**src/rtl/spm_mult_seq.sv**
```systemverilog
// spm_mult_seq: serial-parallel carry-save multiplier with valid/ready streams.
// x is held in parallel against WIDTH sum/carry cells while y is fed in LSB
// first; one product bit leaves cell 0 per cycle, 2*WIDTH cycles per product.
// Build option: define SPM_SIGNED_EN for a two's-complement multiply
// (y sign-extended serially, inverted MSB partial product plus correction carry).
`timescale 1ns/1ps

module spm_mult_seq #(
    parameter int unsigned WIDTH = 32,
    localparam int unsigned CNT_W = $clog2(2 * WIDTH)
) (
    input  logic                 clk,
    input  logic                 rst,
    input  logic                 clr,
    input  logic                 in_valid,
    output logic                 in_ready,
    input  logic [WIDTH-1:0]     x,
    input  logic [WIDTH-1:0]     y,
    output logic                 out_valid,
    input  logic                 out_ready,
    output logic [2*WIDTH-1:0]   p,
    output logic                 busy
);

    localparam int unsigned P_W = 2 * WIDTH;
    localparam logic [CNT_W-1:0] CNT_LAST = CNT_W'(P_W - 1);
`ifdef SPM_SIGNED_EN
    localparam logic [WIDTH-1:0] MSB_ONE = {1'b1, (WIDTH-1)'(0)};
`else
    localparam logic [CNT_W-1:0] CNT_Y = CNT_W'(WIDTH);
`endif

    typedef enum logic [1:0] {
        S_IDLE = 2'd0,
        S_RUN  = 2'd1,
        S_DONE = 2'd2
    } state_t;

    state_t            state;
    state_t            state_nxt;
    logic              accept;

    logic [WIDTH-1:0]  x_reg;
    logic [WIDTH-1:0]  y_shift;
    logic [WIDTH-1:0]  y_shift_nxt;
    logic [WIDTH-1:0]  sc;
    logic [WIDTH-1:0]  cc;
    logic [WIDTH-1:0]  cc_init;
    logic [P_W-1:0]    p_shift;
    logic [CNT_W-1:0]  counter;

    logic              ys;
    logic [WIDTH-1:0]  pp;
    logic [WIDTH-1:0]  sc_in;
    logic [WIDTH-1:0]  sum;
    logic [WIDTH-1:0]  carry;

    // State register.
    always_ff @(posedge clk or negedge rst) begin
        if (!rst) begin
            state <= S_IDLE;
        end else begin
            state <= state_nxt;
        end
    end

    // Next state, operand acceptance and input ready; clr overrides everything.
    always_comb begin
        state_nxt = state;
        accept    = 1'b0;
        in_ready  = 1'b0;
        case (state)
            S_IDLE: begin
                in_ready = 1'b1;
                if (in_valid) begin
                    accept    = 1'b1;
                    state_nxt = S_RUN;
                end
            end
            S_RUN: begin
                if (counter == CNT_LAST) begin
                    state_nxt = S_DONE;
                end
            end
            S_DONE: begin
                in_ready = out_ready;
                if (out_ready) begin
                    if (in_valid) begin
                        accept    = 1'b1;
                        state_nxt = S_RUN;
                    end else begin
                        state_nxt = S_IDLE;
                    end
                end
            end
            default: begin
                state_nxt = S_IDLE;
            end
        endcase
        if (clr) begin
            accept    = 1'b0;
            state_nxt = S_IDLE;
        end
    end

    // Carry-save cell row: serial y bit gates x, cell i+1 sum feeds cell i.
    always_comb begin
`ifdef SPM_SIGNED_EN
        ys          = y_shift[0];
        y_shift_nxt = {y_shift[WIDTH-1], y_shift[WIDTH-1:1]};
        pp          = (x_reg & {WIDTH{ys}}) ^ MSB_ONE;
        cc_init     = MSB_ONE;
`else
        ys          = (counter < CNT_Y) ? y_shift[0] : 1'b0;
        y_shift_nxt = {1'b0, y_shift[WIDTH-1:1]};
        pp          = x_reg & {WIDTH{ys}};
        cc_init     = '0;
`endif
        sc_in = {1'b0, sc[WIDTH-1:1]};
        sum   = pp ^ sc_in ^ cc;
        carry = (pp & sc_in) | (pp & cc) | (sc_in & cc);
    end

    // Datapath: latch operands on accept, step the cell row while running.
    always_ff @(posedge clk or negedge rst) begin
        if (!rst) begin
            x_reg   <= '0;
            y_shift <= '0;
            sc      <= '0;
            cc      <= '0;
            p_shift <= '0;
            counter <= '0;
        end else if (clr) begin
            sc      <= '0;
            cc      <= '0;
            p_shift <= '0;
            counter <= '0;
        end else if (accept) begin
            x_reg   <= x;
            y_shift <= y;
            sc      <= '0;
            cc      <= cc_init;
            p_shift <= '0;
            counter <= '0;
        end else if (state == S_RUN) begin
            sc      <= sum;
            cc      <= carry;
            p_shift <= {sum[0], p_shift[P_W-1:1]};
            y_shift <= y_shift_nxt;
            counter <= counter + CNT_W'(1);
        end
    end

    // Status decode; p reads as zero unless a product is being offered.
    always_comb begin
        busy      = (state == S_RUN);
        out_valid = (state == S_DONE);
        p         = out_valid ? p_shift : '0;
    end

endmodule

```
**config.mk**
```make
export PLATFORM = ihp-sg13g2
export DESIGN_NAME = spm_mult_seq
export DESIGN_NICKNAME = d
export VERILOG_FILES = /design/src/rtl/spm_mult_seq.sv
export SDC_FILE = /design/constraint.sdc
export NUM_CORES = 1
export LEC_CHECK = 0
export BUFFER_PORTS_ARGS = -buffer_cell sg13g2_buf_2
export CAP_MARGIN = 25
export CORE_MARGIN = 25
export CORE_UTILIZATION = 30
export DETAILED_ROUTE_END_ITERATION = 10
export PLACE_DENSITY_LB_ADDON = 0.25
export SYNTH_ARGS = -nofsm -noshare
export SYNTH_HDL_FRONTEND = slang
export SYNTH_SLANG_ARGS = --single-unit
export TNS_END_PERCENT = 100
```
**constraint.sdc**
```tcl
create_clock -name clk -period 1.1 [get_ports clk]
set_input_delay 0.055 -clock clk [delete_from_list [all_inputs] [get_ports clk]]
set_output_delay 0.055 -clock clk [all_outputs]
set_load 0.1 [all_outputs]
```
== After elaboration in Yosys (flattened, before gate mapping) ==
Index checks and enable logic that the tools add are counted.
Cells by class
  magnitude comparators: 1
  reductions and logical operators: 6
  eq/ne operators: 6
  mux-type cells: 27
  add/sub/neg operators: 1
  bitwise operators: 9
Operator list (number)
  32-bit two-way mux: 8
  64-bit two-way mux: 4
  32-bit AND: 2
  32-bit bitwise OR: 2
  31-bit by 32-bit AND with 32-bit output: 1
  32-bit by 31-bit AND with 32-bit output: 1
  32-bit by 31-bit bitwise XOR with 32-bit output: 1
  32-bit bitwise XOR: 1
  6-bit two-way mux: 3
  2-bit two-way mux: 4
  6-bit by 1-bit adder with 6-bit output, second input constant: 1
  6-bit equality test, second input constant: 1
  6-bit < comparator, second input constant: 1
  3-bit by 2-bit inequality test with 1-bit output, second input constant: 2
  2-bit case mux with 3 select lines: 1
  1-bit two-way mux: 5
  1-bit case mux with 2 select lines: 2
  2-bit AND reduction: 2
  3-bit inequality test, second input constant: 1
  3-bit AND reduction: 1
  3-bit nonzero test: 1
  2-bit by 1-bit equality test with 1-bit output, second input constant: 1
  2-bit equality test, second input constant: 1
  2-bit logical NOT: 1
  other kinds (2): 2
Storage, ports and cells
  input bits: 69
  flip-flop bits (word level): 200

== Logic depth before layout (Yosys ltp) ==
Gate-level depths: netlist of run 1.
  depth in word-level cells: 9
  gate-level depth with buffers: 10
  gate-level depth less buffers: 5

== Worst setup path before layout of run 1 ==
No wires, ideal clock.
  path type: reg-to-reg
  from: register state[1]
  to: register cc[11]
  setup time: 0.119 ns
  cell stages (with the launch flop): 7
  arrival: 1.437 ns
  setup slack: -0.456 ns
  required time: 0.981 ns
  period minus slack after synthesis: 1.556 ns
  path buffers: 2
  cell sequence: dfrbpq_1 -> nor2b_1 -> nor2_1 -> a21o_1 -> buf_2 -> buf_2 -> nor2b_1
Between the ends
  cells in the longest elaborated chain, start to end: 5
  elaborated cells between the ends (all ways): 8
RTL lines
  start, declared: line 39  | state_t state;
  start signal, assigned: line 63  | state <= state_nxt;
  2-bit equality test or 2-bit logical NOT (tied branches): line 72  | case (state)
  1-bit case mux with 2 select lines: line 72
  1-bit two-way mux: line 100  | if (clr) begin
  32-bit two-way mux: line 138  | end else if (accept) begin
  32-bit two-way mux: line 133  | end else if (clr) begin
  end signal, assigned: line 142  | cc <= cc_init;
  end signal, assigned: line 147  | cc <= carry;
  end, declared: line 47  | logic [WIDTH-1:0] cc;
Several ways; a longest one is shown, not always the timed one.
A chain may end at the register's enable or synchronous reset.

== Worst setup path in the final report of run 1 ==
  from: register state[0]
  to: output p[41]
Between the ends
  cells in the longest elaborated chain, start to end: 2
RTL lines
  2-bit equality test: line 157  | out_valid = (state == S_DONE);
  64-bit two-way mux: line 158  | p = out_valid ? p_shift : '0;
  end, declared: line 21  | output logic [2*WIDTH-1:0] p,
No other way between the ends.

==> metrics.md, run 1 <==
| Metric | Value |
|---|---|
| Outcome | finished with violations |
| Failing checks | fanout limit, setup timing |
| Clock Skew | 0.00553 ns |
| Fraction of layout cells with a size suffix above 1 | 0.297 |
| Maximum VDD drop | 14300 uV |
| Inserted Diodes | 0 |
| Clk slew on worst S/H paths | 0.03 ns |
| Clock tree from TritonCTS | built |
| Vias | 7283 |
| Largest family of logic cells by synthesized area | compound AO/OA/AOI/OAI gates |
| Post-synthesis instance total | 910 |
| Worst r2r src | state[0]$_DFFE_PN0P_ |
| CORE AREA | 57200 um2 |
| Ys Warns | 1 |
| Port buffer count | 135 |
| CTS H-tree depth | 5 |
| # setup viols final | 114 |
| RSZ-0062 raised after global routing | true |
| Critical path's most frequent cell | buf_8 |
| Largest net degree at the start of global routing | 17 |
| Critical path arrival | 1.19 ns |
| Startpoint types | flop |
| Die Footprint | 84500 um2 |
| I/O pins | 136 |
| Max Fclk | 801 MHz |
| Compound-cell area share of the yosys netlist | 0.157 |
| Post-DP HPWL | 27200 um |
| Critical path cell sequence | buf_8 -> nor2b_2 -> buf_8 -> buf_16 -> buf_8 -> and2_2 -> buf_16 |
| Synth Flop Type | dfrbpq_1 |
| Max Slew Vio Count | 0 |
| Routed vias/inst | 5.75 |
| Synth cell types | 26 |
| Remaining DRCs | 0 |
| Worst-Skew Late Latency | 0.37 ns |
| Max reg flops | 63 |
| R2R Path End | y_shift[1]$_DFFE_PN0P_ |
| Mux contribution to synthesized area | 0.0334 |
| Hold Crit Class | input pin to flop |
| Mapped Area | 17400 um2 |
| Most common cell after layout, fill and taps aside | dfrbpq_1 |
| # Taps | 0 |
| Syn nets | 979 |
| Tmin final | 1.25 ns |
| Layout Cells excl Fill | 1267 |
| Num CTS Buffers | 49 |
| Simple-gate share of the synthesized area | 0.134 |
| Initial core utilization | 0.304 |
| Max-slew headroom | 0.904 |
| Slowest CP cell | dfrbpq_2 |
| Metal4 Wirelength | 143 um |
| P&R area growth vs syn | 47.2% |
| Initial antenna violation count | 0 |
| Drt initial violations | 286 |
| Fin. Hold Viols | 0 |
| RePlAce Congestion | 0.506 |
| Max Root-Sink Buffers | 3 |
| Overflow after GRT | 0 |
| Worst setup EP type | output port |
| Die Ht | 291 um |
| Path depth of the worst reg2reg path | 8 |
| Die width | 291 um |
| Setup crit start | state[0]$_DFFE_PN0P_ |
| Pins over their fanout limit | 1 |
| Largest Register | p_shift |
| Most frequent cells in the layout | dfrbpq_1 (197), buf_2 (113), o21ai_1 (96) |
| Nets | 1331 |
| All-Layer GR Usage | 0.0562 |
| Wl on Metal2 | 19800 um |
| Vias in the first global route | 8048 |
| Mean post-synth cell area | 19.1 um2 |
| Kind of critical path | flop to output port |
| Fillers | 3237 |
| Final period util | 1.14 |
| Max Cap Viol | 0 |
| XOR/XNOR Fraction of Synth Area | 0.0576 |
| Worst EP required | 1.04 ns |
| Post-Route WL | 36300 um |
| Register bit count reported by yosys | 199 |
| Setup ws final | -0.149 ns |
| Reg2reg setup slack | -0.07 ns |
| Critical Path End | p[41] |
| Global-route wire length before repair | 56000 um |
| Initial DRT Pass Iterations | 4 |
| Metal3 wire len | 16400 um |
| Top fanout value on the critical path | 8 |
| Post-synthesis sequential area ratio | 0.561 |
| Slew @ Worst Pin | 0.240 ns |
| Tot Pwr | 19.4 mW |
| Root Driver | buf_8 |
| Antenna Nets Post-Route | 0 |
| Pleak | 2260 nW |
| Clock sink total | 199 |
| Pwr Density | 758 nW/um2 |
| Crit-path max cell delay | 0.19 ns |
| Site Rows | 63 |
| Setup TNS | -9.40 ns |
| Wire length per cell | 28.6 um |
| Inst Count DP | 1130 |
## cells by family after synthesis
group,Yosys count
compound gates,256
simple gates,252
flops,199
buf+inv,102
xor+xnor,69
mux,32
## cells in the mapped netlist (all sizes together), types with 2 or more instances
library cell / count / area [um2]
buf: 66 / 793
a21o: 96 / 1220
and2: 127 / 1150
inv: 36 / 198
nand2b: 3 / 32.7
nor3: 2 / 18.1
xnor2: 66 / 958
nand3b: 32 / 406
o21ai: 96 / 871
a22oi: 32 / 347
nor4: 2 / 32.7
xor2: 3 / 43.5
nor2: 43 / 312
nand2: 8 / 58.1
nor2b: 33 / 299
mux2: 32 / 581
dfrbpq: 199 / 9750
a21oi: 32 / 290
## worst max-delay path, delay by kind of cell (launching register included)
family / cells / cell delay (ns)
flip-flops: 1 / 0.19
AND/OR/NAND/NOR: 2 / 0.20
buffers and inverters: 5 / 0.43
## stage by stage
stage | utilization | worst slack, ns | cell area [um2] | hold WS [ns]
global route | 0.448 | -0.255 | 25600 | 0.0248
detailed placement | 0.388 | -0.0192 | 22200 | 0.235
global placement | 0.388 | 0.0189 | 22200 | 0.220
finish | 0.448 | -0.149 | 25600 | 0.0342
floorplan | - | -0.0550 | 17500 | 0.151
CTS | 0.444 | -0.195 | 25400 | 0.0504
## worst min path at each step
stage	cells past startpoint	start	to
floorplan	0	rst	cc[0]$_DFFE_PN0P_
detailed placement	3	y[31]	y_shift[31]$_DFFE_PN0P_
finish	4	in_valid	cc[0]$_DFFE_PN0P_
global placement	3	y[31]	y_shift[31]$_DFFE_PN0P_
CTS	4	in_valid	counter[2]$_DFFE_PN0P_
global route	4	in_valid	cc[0]$_DFFE_PN0P_
## area by class of cell
class                           count  area, um2  share of cell area
Timing Repair Buffer              367       7310               0.286
Clock inverter                      7       38.1             0.00149
Inverter                           36        201             0.00787
Clock buffer                       49       1500              0.0588
Sequential cell                   199       9750               0.381
Multi-Input combinational cell    609       6780               0.265
## metal layers
layer | track usage | part of all wire
Metal5 | 0 | 0
Metal4 | 0 | 0.0039
Metal3 | 0.0932 | 0.45
Metal2 | 0.136 | 0.55
## report_power, final
part | internal (mW) | switching, mW | total (mW)
registers | 10.6 | 0.252 | 10.9
logic | 1.06 | 0.909 | 1.97
clock network | 4.34 | 2.23 | 6.57
## what timing repair did
action	CTS	global route
pin swaps	4	2
resized for setup	100	28
hold buffers	66	0
endpoints found under the setup margin	107	229
setup buffers	10	5
endpoints found under the hold margin	65	0
Power figures use the tool's default switching activity.
==> run 2, diff against run 1 <==
Settings changed: REMOVE_ABC_BUFFERS set to 1.
==> run 2 against run 1 <==
  * The flow still finishes with violations (fanout limit, setup timing)
  * Core utilization fell by 0.23 points
  * Worst setup slack improved by 0.022 ns
  * Sequential power barely moved
  * Power barely moved
  * Hold slack improved by 0.055 ns
  * Combinational power barely moved
  * Global-route usage barely moved
  * Routed wire length rose by 0.83%
  * Count of clock-buffer cells in the layout did not move
  * First-iteration DRC count rose by 3.5%
  * Design area fell by 0.52%
  * Flip-flop and latch count did not move
  * Highest routed layer unchanged
==> metrics.md, run 2 (same netlist as run 1, synthesis figures left out) <==
| Metric | Value |
|---|---|
| Initial core utilization | 0.304 (unchanged) |
| Pins over their fanout limit | 1 (unchanged) |
| Initial antenna violation count | 0 (unchanged) |
| # Taps | 0 (unchanged) |
| Worst setup EP type | output port |
| Critical path's most frequent cell | buf_16 |
| Port buffer count | 135 (unchanged) |
| Final period util | 1.12 (-0.0197) |
| Tmin final | 1.23 ns (-0.0217 ns) |
| Max-slew headroom | 0.906 (+0.00130) |
| Wire length per cell | 28.8 um (+0.59%) |
| Outcome | finished with violations |
| Pwr Density | 762 nW/um2 (+0.57%) |
| Die Ht | 291 um (unchanged) |
| Root Driver | buf_8 |
| Slowest CP cell | dfrbpq_2 |
| CORE AREA | 57200 um2 (unchanged) |
| RePlAce Congestion | 0.500 (-1.2%) |
| Crit-path max cell delay | 0.19 ns (about the same) |
| Site Rows | 63 (unchanged) |
| Worst EP required | 1.04 ns (about the same) |
| Maximum VDD drop | 13000 uV (-8.8%) |
| Fillers | 3229 (-0.25%) |
| Fin. Hold Viols | 0 (unchanged) |
| Overflow after GRT | 0 (unchanged) |
| Vias | 7250 (-0.45%) |
| Global-route wire length before repair | 56400 um (+0.73%) |
| Clk slew on worst S/H paths | 0.03 ns (about the same) |
| Die Footprint | 84500 um2 (unchanged) |
| Pleak | 2270 nW (+0.16%) |
| Top fanout value on the critical path | 8 (unchanged) |
| Wl on Metal2 | 21200 um (+7.4%) |
| Inserted Diodes | 0 (unchanged) |
| CTS H-tree depth | 5 (unchanged) |
| Most frequent cells in the layout | dfrbpq_1 (197), buf_2 (107), o21ai_1 (96) |
| Fraction of layout cells with a size suffix above 1 | 0.291 (-0.00543) |
| Post-DP HPWL | 27300 um (+0.27%) |
| Most common cell after layout, fill and taps aside | dfrbpq_1 |
| Worst hold margin | 0.0892 ns (+0.0549 ns) |
| Max Slew Vio Count | 0 (unchanged) |
| Remaining DRCs | 0 (unchanged) |
| Critical path cell sequence | nor2b_2 -> buf_8 -> buf_16 -> buf_2 -> and2_2 -> buf_16 |
| Die width | 291 um (unchanged) |
| Largest Register | p_shift |
| Antenna Nets Post-Route | 0 (unchanged) |
| Routed vias/inst | 5.71 (-0.69%) |
| Max Fclk | 815 MHz (+1.8%) |
| # setup viols final | 103 (-9.6%) |
| RSZ-0062 raised after global routing | true |
| Setup ws final | -0.127 ns (+0.0217 ns) |
| I/O pins | 136 (unchanged) |
| Worst-Skew Late Latency | 0.37 ns (about the same) |
| Nets | 1334 (+0.23%) |
| Buf/Inv on CP | 4 (-1) |
| Slew @ Worst Pin | 0.237 ns (-0.00326 ns) |
| Metal4 Wirelength | 222 um (+55%) |
| All-Layer GR Usage | 0.0565 (+0.000268) |
| P&R area growth vs syn | 46.4% |
| Kind of critical path | flop to output port |
| Hold Crit Class | input pin to asynchronous set/reset pin |
| Metal3 wire len | 15100 um (-7.6%) |
| Setup TNS | -7.13 ns (+2.27 ns) |
| Failing checks | fanout limit, setup timing |
| Startpoint types | flop |
| Layout Cells excl Fill | 1270 (+0.24%) |
| Critical path arrival | 1.17 ns (-0.02 ns) |
| Post-Route WL | 36600 um (+0.83%) |
| Drt initial violations | 296 (+3.5%) |
| Max Root-Sink Buffers | 3 (unchanged) |
| Max reg flops | 63 (unchanged) |
| Vias in the first global route | 7999 (-0.61%) |
| Clock tree from TritonCTS | built |
| Max Cap Viol | 0 (unchanged) |
| Inst Count DP | 1131 (+0.088%) |
| CP delay by family, top | buffers and inverters |
| Clock Skew | 0.00855 ns (+0.00302 ns) |
| Clock sink total | 199 (unchanged) |
| Initial DRT Pass Iterations | 5 (+1) |
| Largest net degree at the start of global routing | 17 (unchanged) |
| Num CTS Buffers | 49 (unchanged) |
==> run 2: cell types whose count changed in the layout (fill, tap and decap cells not counted), moves of 2 or more <==
| cell | before | now |
|---|---|---|
| a21oi_1 | 31 | 29 |
| and2_2 | 62 | 64 |
| buf_2 | 113 | 107 |
| buf_8 | 75 | 77 |
| buf_16 | 95 | 90 |
| a21oi_2 | 1 | 3 |
| buf_1 | 47 | 60 |
| and2_1 | 65 | 63 |
| buf_4 | 20 | 18 |
==> run 2: final timing paths <==
path | cells past startpoint | slack [ns] | endpoint | from
hold reg to reg | 2 | 0.29 | cc[31]$_DFFE_PN0P_ | cc[31]$_DFFE_PN0P_
setup reg to reg | 8 | -0.04 | y_shift[1]$_DFFE_PN0P_ | state[1]$_DFFE_PN0P_
setup / recovery | 6 | -0.13 | p[38] | state[1]$_DFFE_PN0P_
max in group asynchronous | 4 | 0.48 | x_reg[5]$_DFFE_PN0P_ | rst
min in group clk | 4 | 0.22 | y_shift[31]$_DFFE_PN0P_ | y[31]
hold / removal | 2 | 0.09 | p_shift[44]$_DFFE_PN0P_ | rst
==> run 2: area by class of cell <==
type	instances	area, um2	area share
Sequential cell	199	9750	0.383
Timing Repair Buffer	370	7160	0.281
Multi-Input combinational cell	609	6800	0.267
Clock buffer	49	1500	0.0591
Inverter	36	201	0.00791
Clock inverter	7	38.1	0.00150
==> run 2: repair_timing <==
| action | CTS | global route |
|---|---|---|
| hold buffers | 67 | 0 |
| resized for setup | 83 | 65 |
| endpoints found under the setup margin | 75 | 231 |
| setup buffers | 5 | 14 |
| hold endpoints to repair | 66 | 0 |
| cloned | 0 | 0 |
| pin swaps | 6 | 6 |
==> run 2: layer usage <==
layer   up-vias  part of all wire  GRT usage
Metal2     3267              0.58      0.146
Metal5        -                 0          0
Metal3       40              0.41     0.0860
Metal1     3943                 -          -
Metal4        0            0.0061          0
==> run 2: metrics by stage <==
step / power [mW] / util / setup WS (ns) / cell area, um2
2_1_floorplan: 11.8 / - / -1.71 / 16600
3_3_place_gp: 12.6 / 0.384 / 0.0256 / 21900
3_5_place_dp: 12.6 / 0.384 / -0.0134 / 22000
4_1_cts: 19.4 / 0.436 / -0.149 / 24900
5_1_grt: 20.1 / 0.445 / -0.231 / 25400
6_report: 19.4 / 0.445 / -0.127 / 25400
==> run 2: power breakdown <==
group / internal (mW) / total, mW / switching (mW)
clock: 4.34 / 6.58 / 2.24
sequential: 10.6 / 10.9 / 0.260
combinational: 1.06 / 1.95 / 0.893
total: 16.0 / 19.4 / 3.40
==> run 3, diff against run 2 <==
Settings changed: CORE_ASPECT_RATIO set to 1.75, SKIP_CTS_REPAIR_TIMING set to 1.
==> run 3 against run 2 <==
  * Count of clock-buffer cells in the layout unchanged
  * Flip-flop and latch count is the same
  * Die area up 1.1%
  * Fmax grew 1.7%
  * Non-clock buffer count increased by 3
  * Design area grew 4.8%
  * Via count grew 1.4%
  * Clock skew is 0.0083 ns higher
  * The run still ends with fanout limit, setup timing unresolved
  * Critical endpoint is now y_shift[22]$_DFFE_PN0P_
  * Highest routed layer unchanged
==> metrics.md, run 3 (same netlist as run 1, synthesis figures left out) <==
| Metric | Value |
|---|---|
| Max reg flops | 63 (unchanged) |
| Slew @ Worst Pin | 0.224 ns (-0.0128 ns) |
| Comb pwr share | 0.098 (-0.003) |
| Clock network fraction of design power | 0.410 (+0.071) |
| Path depth of the worst reg2reg path | 9 (+1) |
| Routed vias/inst | 5.78 (+1.2%) |
| Post-DP HPWL | 27500 um (+0.83%) |
| Die width | 232 um (-20%) |
| Largest Register | p_shift |
| Critical path's most frequent cell | buf_8 |
| R2R Path End | y_shift[22]$_DFFE_PN0P_ |
| Design area | 26700 um2 (+4.8%) |
| Sw frac | 0.171 (-0.00364) |
| Clock Skew | 0.0168 ns (+0.00826 ns) |
| Drt initial violations | 297 (+0.34%) |
| Setup ws final | -0.106 ns (+0.0208 ns) |
| Pleak | 2200 nW (-2.7%) |
| Worst EP required | 1.28 ns (+0.24 ns) |
| Kind of critical path | flop to flop |
| Initial antenna violation count | 0 (unchanged) |
| Clock sink total | 199 (unchanged) |
| Post-Route WL | 36700 um (+0.48%) |
| # Taps | 0 (unchanged) |
| Clock tree from TritonCTS | built |
| Global-route wire length before repair | 54800 um (-2.9%) |
| I/O pins | 136 (unchanged) |
| Worst r2r src | state[1]$_DFFE_PN0P_ |
| Top fanout value on the critical path | 8 (unchanged) |
| Cell internal pwr | 18.3 mW (+14%) |
| P&R area growth vs syn | 53.4% |
| Setup TNS | -5.86 ns (+1.27 ns) |
| CORE AREA | 56900 um2 (-0.40%) |
| Crit-path max cell delay | 0.18 ns (about the same) |
| Critical path arrival | 1.39 ns (+0.22 ns) |
| CTS H-tree depth | 5 (unchanged) |
| Port buffer count | 135 (unchanged) |
| Most common cell after layout, fill and taps aside | dfrbpq_1 |
| Fraction of layout cells with a size suffix above 1 | 0.301 (+0.00953) |
| Max Fclk | 829 MHz (+1.7%) |
| Fin. Hold Viols | 0 (unchanged) |
| Wire length per cell | 28.9 um (+0.24%) |
| Worst setup EP type | flop |
| Hold Crit Class | input pin to flop |
| Inserted Diodes | 0 (unchanged) |
| Setup crit start | state[1]$_DFFE_PN0P_ |
| RePlAce Congestion | 0.498 (-0.44%) |
| Remaining DRCs | 0 (unchanged) |
| Fillers | 3192 (-1.1%) |
| # setup viols final | 132 (+28%) |
| Site Rows | 83 (+32%) |
| Final period util | 1.10 (-0.0189) |
| Pins over their fanout limit | 1 (unchanged) |
| Fin util | 0.468 (+0.0231) |
| Vias | 7355 (+1.4%) |
| Largest net degree at the start of global routing | 17 (unchanged) |
| Outcome | finished with violations |
| Tmin final | 1.21 ns (-0.0208 ns) |
| Initial DRT Pass Iterations | 5 (unchanged) |
| Inst Count DP | 1131 (unchanged) |
| Overflow after GRT | 0 (unchanged) |
| Max Cap Viol | 0 (unchanged) |
| Sequential share of power | 0.492 (-0.068) |
| Critical Path End | y_shift[22]$_DFFE_PN0P_ |
| Vias in the first global route | 7700 (-3.7%) |
| Layout Cells excl Fill | 1273 (+0.24%) |
| Die Ht | 368 um (+27%) |
| Max-slew headroom | 0.911 (+0.00511) |
| Maximum VDD drop | 19700 uV (+51%) |
| Critical path cell sequence | buf_1 -> buf_2 -> nor2b_2 -> nor4_2 -> buf_8 -> nand2b_2 -> buf_8 -> buf_16 -> o21ai_1 |
| Max Slew Vio Count | 0 (unchanged) |
| Reg2reg setup slack | -0.11 ns (-0.07 ns) |
| Slowest CP cell | dfrbpq_2 |
| Root Driver | buf_16 |
| Placed Instance Area | 22000 um2 (+0.12%) |
| Initial core utilization | 0.305 (+0.00122) |
| Worst-Skew Late Latency | 0.30 ns (-0.07 ns) |
| Clk slew on worst S/H paths | 0.02 ns (about the same) |
| All-Layer GR Usage | 0.0560 (-0.000475) |
| Tot Pwr | 22.1 mW (+14%) |
| Pwr Density | 829 nW/um2 (+8.7%) |
| Most frequent cells in the layout | dfrbpq_1 (196), buf_16 (132), buf_2 (105) |
| Max Root-Sink Buffers | 3 (unchanged) |
| NetSw | 3.79 mW (+12%) |
| Nets | 1337 (+0.22%) |
| Antenna Nets Post-Route | 0 (unchanged) |
| RSZ-0062 raised after global routing | true |
| Num CTS Buffers | 49 (unchanged) |
| Die Footprint | 85500 um2 (+1.1%) |
| Failing checks | fanout limit, setup timing |
| Startpoint types | flop |
run 3: worst min path at each step:
stage                     slack (ns)  depth (start not counted)                 endpoint      start
after floorplan                 0.11                          1     state[1]$_DFFE_PN0P_        clr
after global placement          0.24                          3  y_shift[31]$_DFFE_PN0P_      y[31]
after detailed placement        0.23                          3  y_shift[31]$_DFFE_PN0P_      y[31]
after CTS                      -0.15                          3  y_shift[31]$_DFFE_PN0P_      y[31]
after global routing            0.03                          4     state[1]$_DFFE_PN0P_  out_ready
final                           0.04                          4     state[1]$_DFFE_PN0P_  out_ready
run 3: layer usage:
metal / vias to the layer above / wire length [um] / track usage
Metal1: 3951 / - / -
Metal2: 3348 / 20500 / 0.143
Metal5: - / 0 / 0
Metal3: 56 / 15900 / 0.0868
Metal4: 0 / 361 / 0
run 3: layout make-up:
class                   instances  area [um2]  area share
flip-flops and latches        199        9750       0.366
clock inverters                 7        38.1     0.00143
inverters                      36         203     0.00762
repair buffers                373        7640       0.287
clock buffers                  49        2220      0.0834
multi-input cells             609        6800       0.255
run 3: stage by stage:
step | hold WS [ns] | worst slack (ns)
2_1_floorplan | 0.111 | -1.71
3_3_place_gp | 0.236 | -0.0260
3_5_place_dp | 0.230 | -0.0321
4_1_cts | -0.146 | -0.356
5_1_grt | 0.0336 | -0.149
6_report | 0.0448 | -0.106
run 3: worst max-delay path: cells and delay by family, from the launching register on:
family                 cells  cell delay (ns)
and+or+nand+nor            3             0.37
buffers and inverters      5             0.48
AOI/OAI and AO/OA          1             0.06
DFF                        1             0.18
run 3: power groups by stage:
stage / Clock, mW / Combinational [mW] / Sequential (mW)
floorplan: 0 / 0.884 / 10.9
global placement: 0 / 1.73 / 10.9
detailed placement: 0 / 1.75 / 11.0
CTS: 9.20 / 1.76 / 10.9
global route: 9.50 / 2.35 / 10.9
finish: 9.06 / 2.16 / 10.9
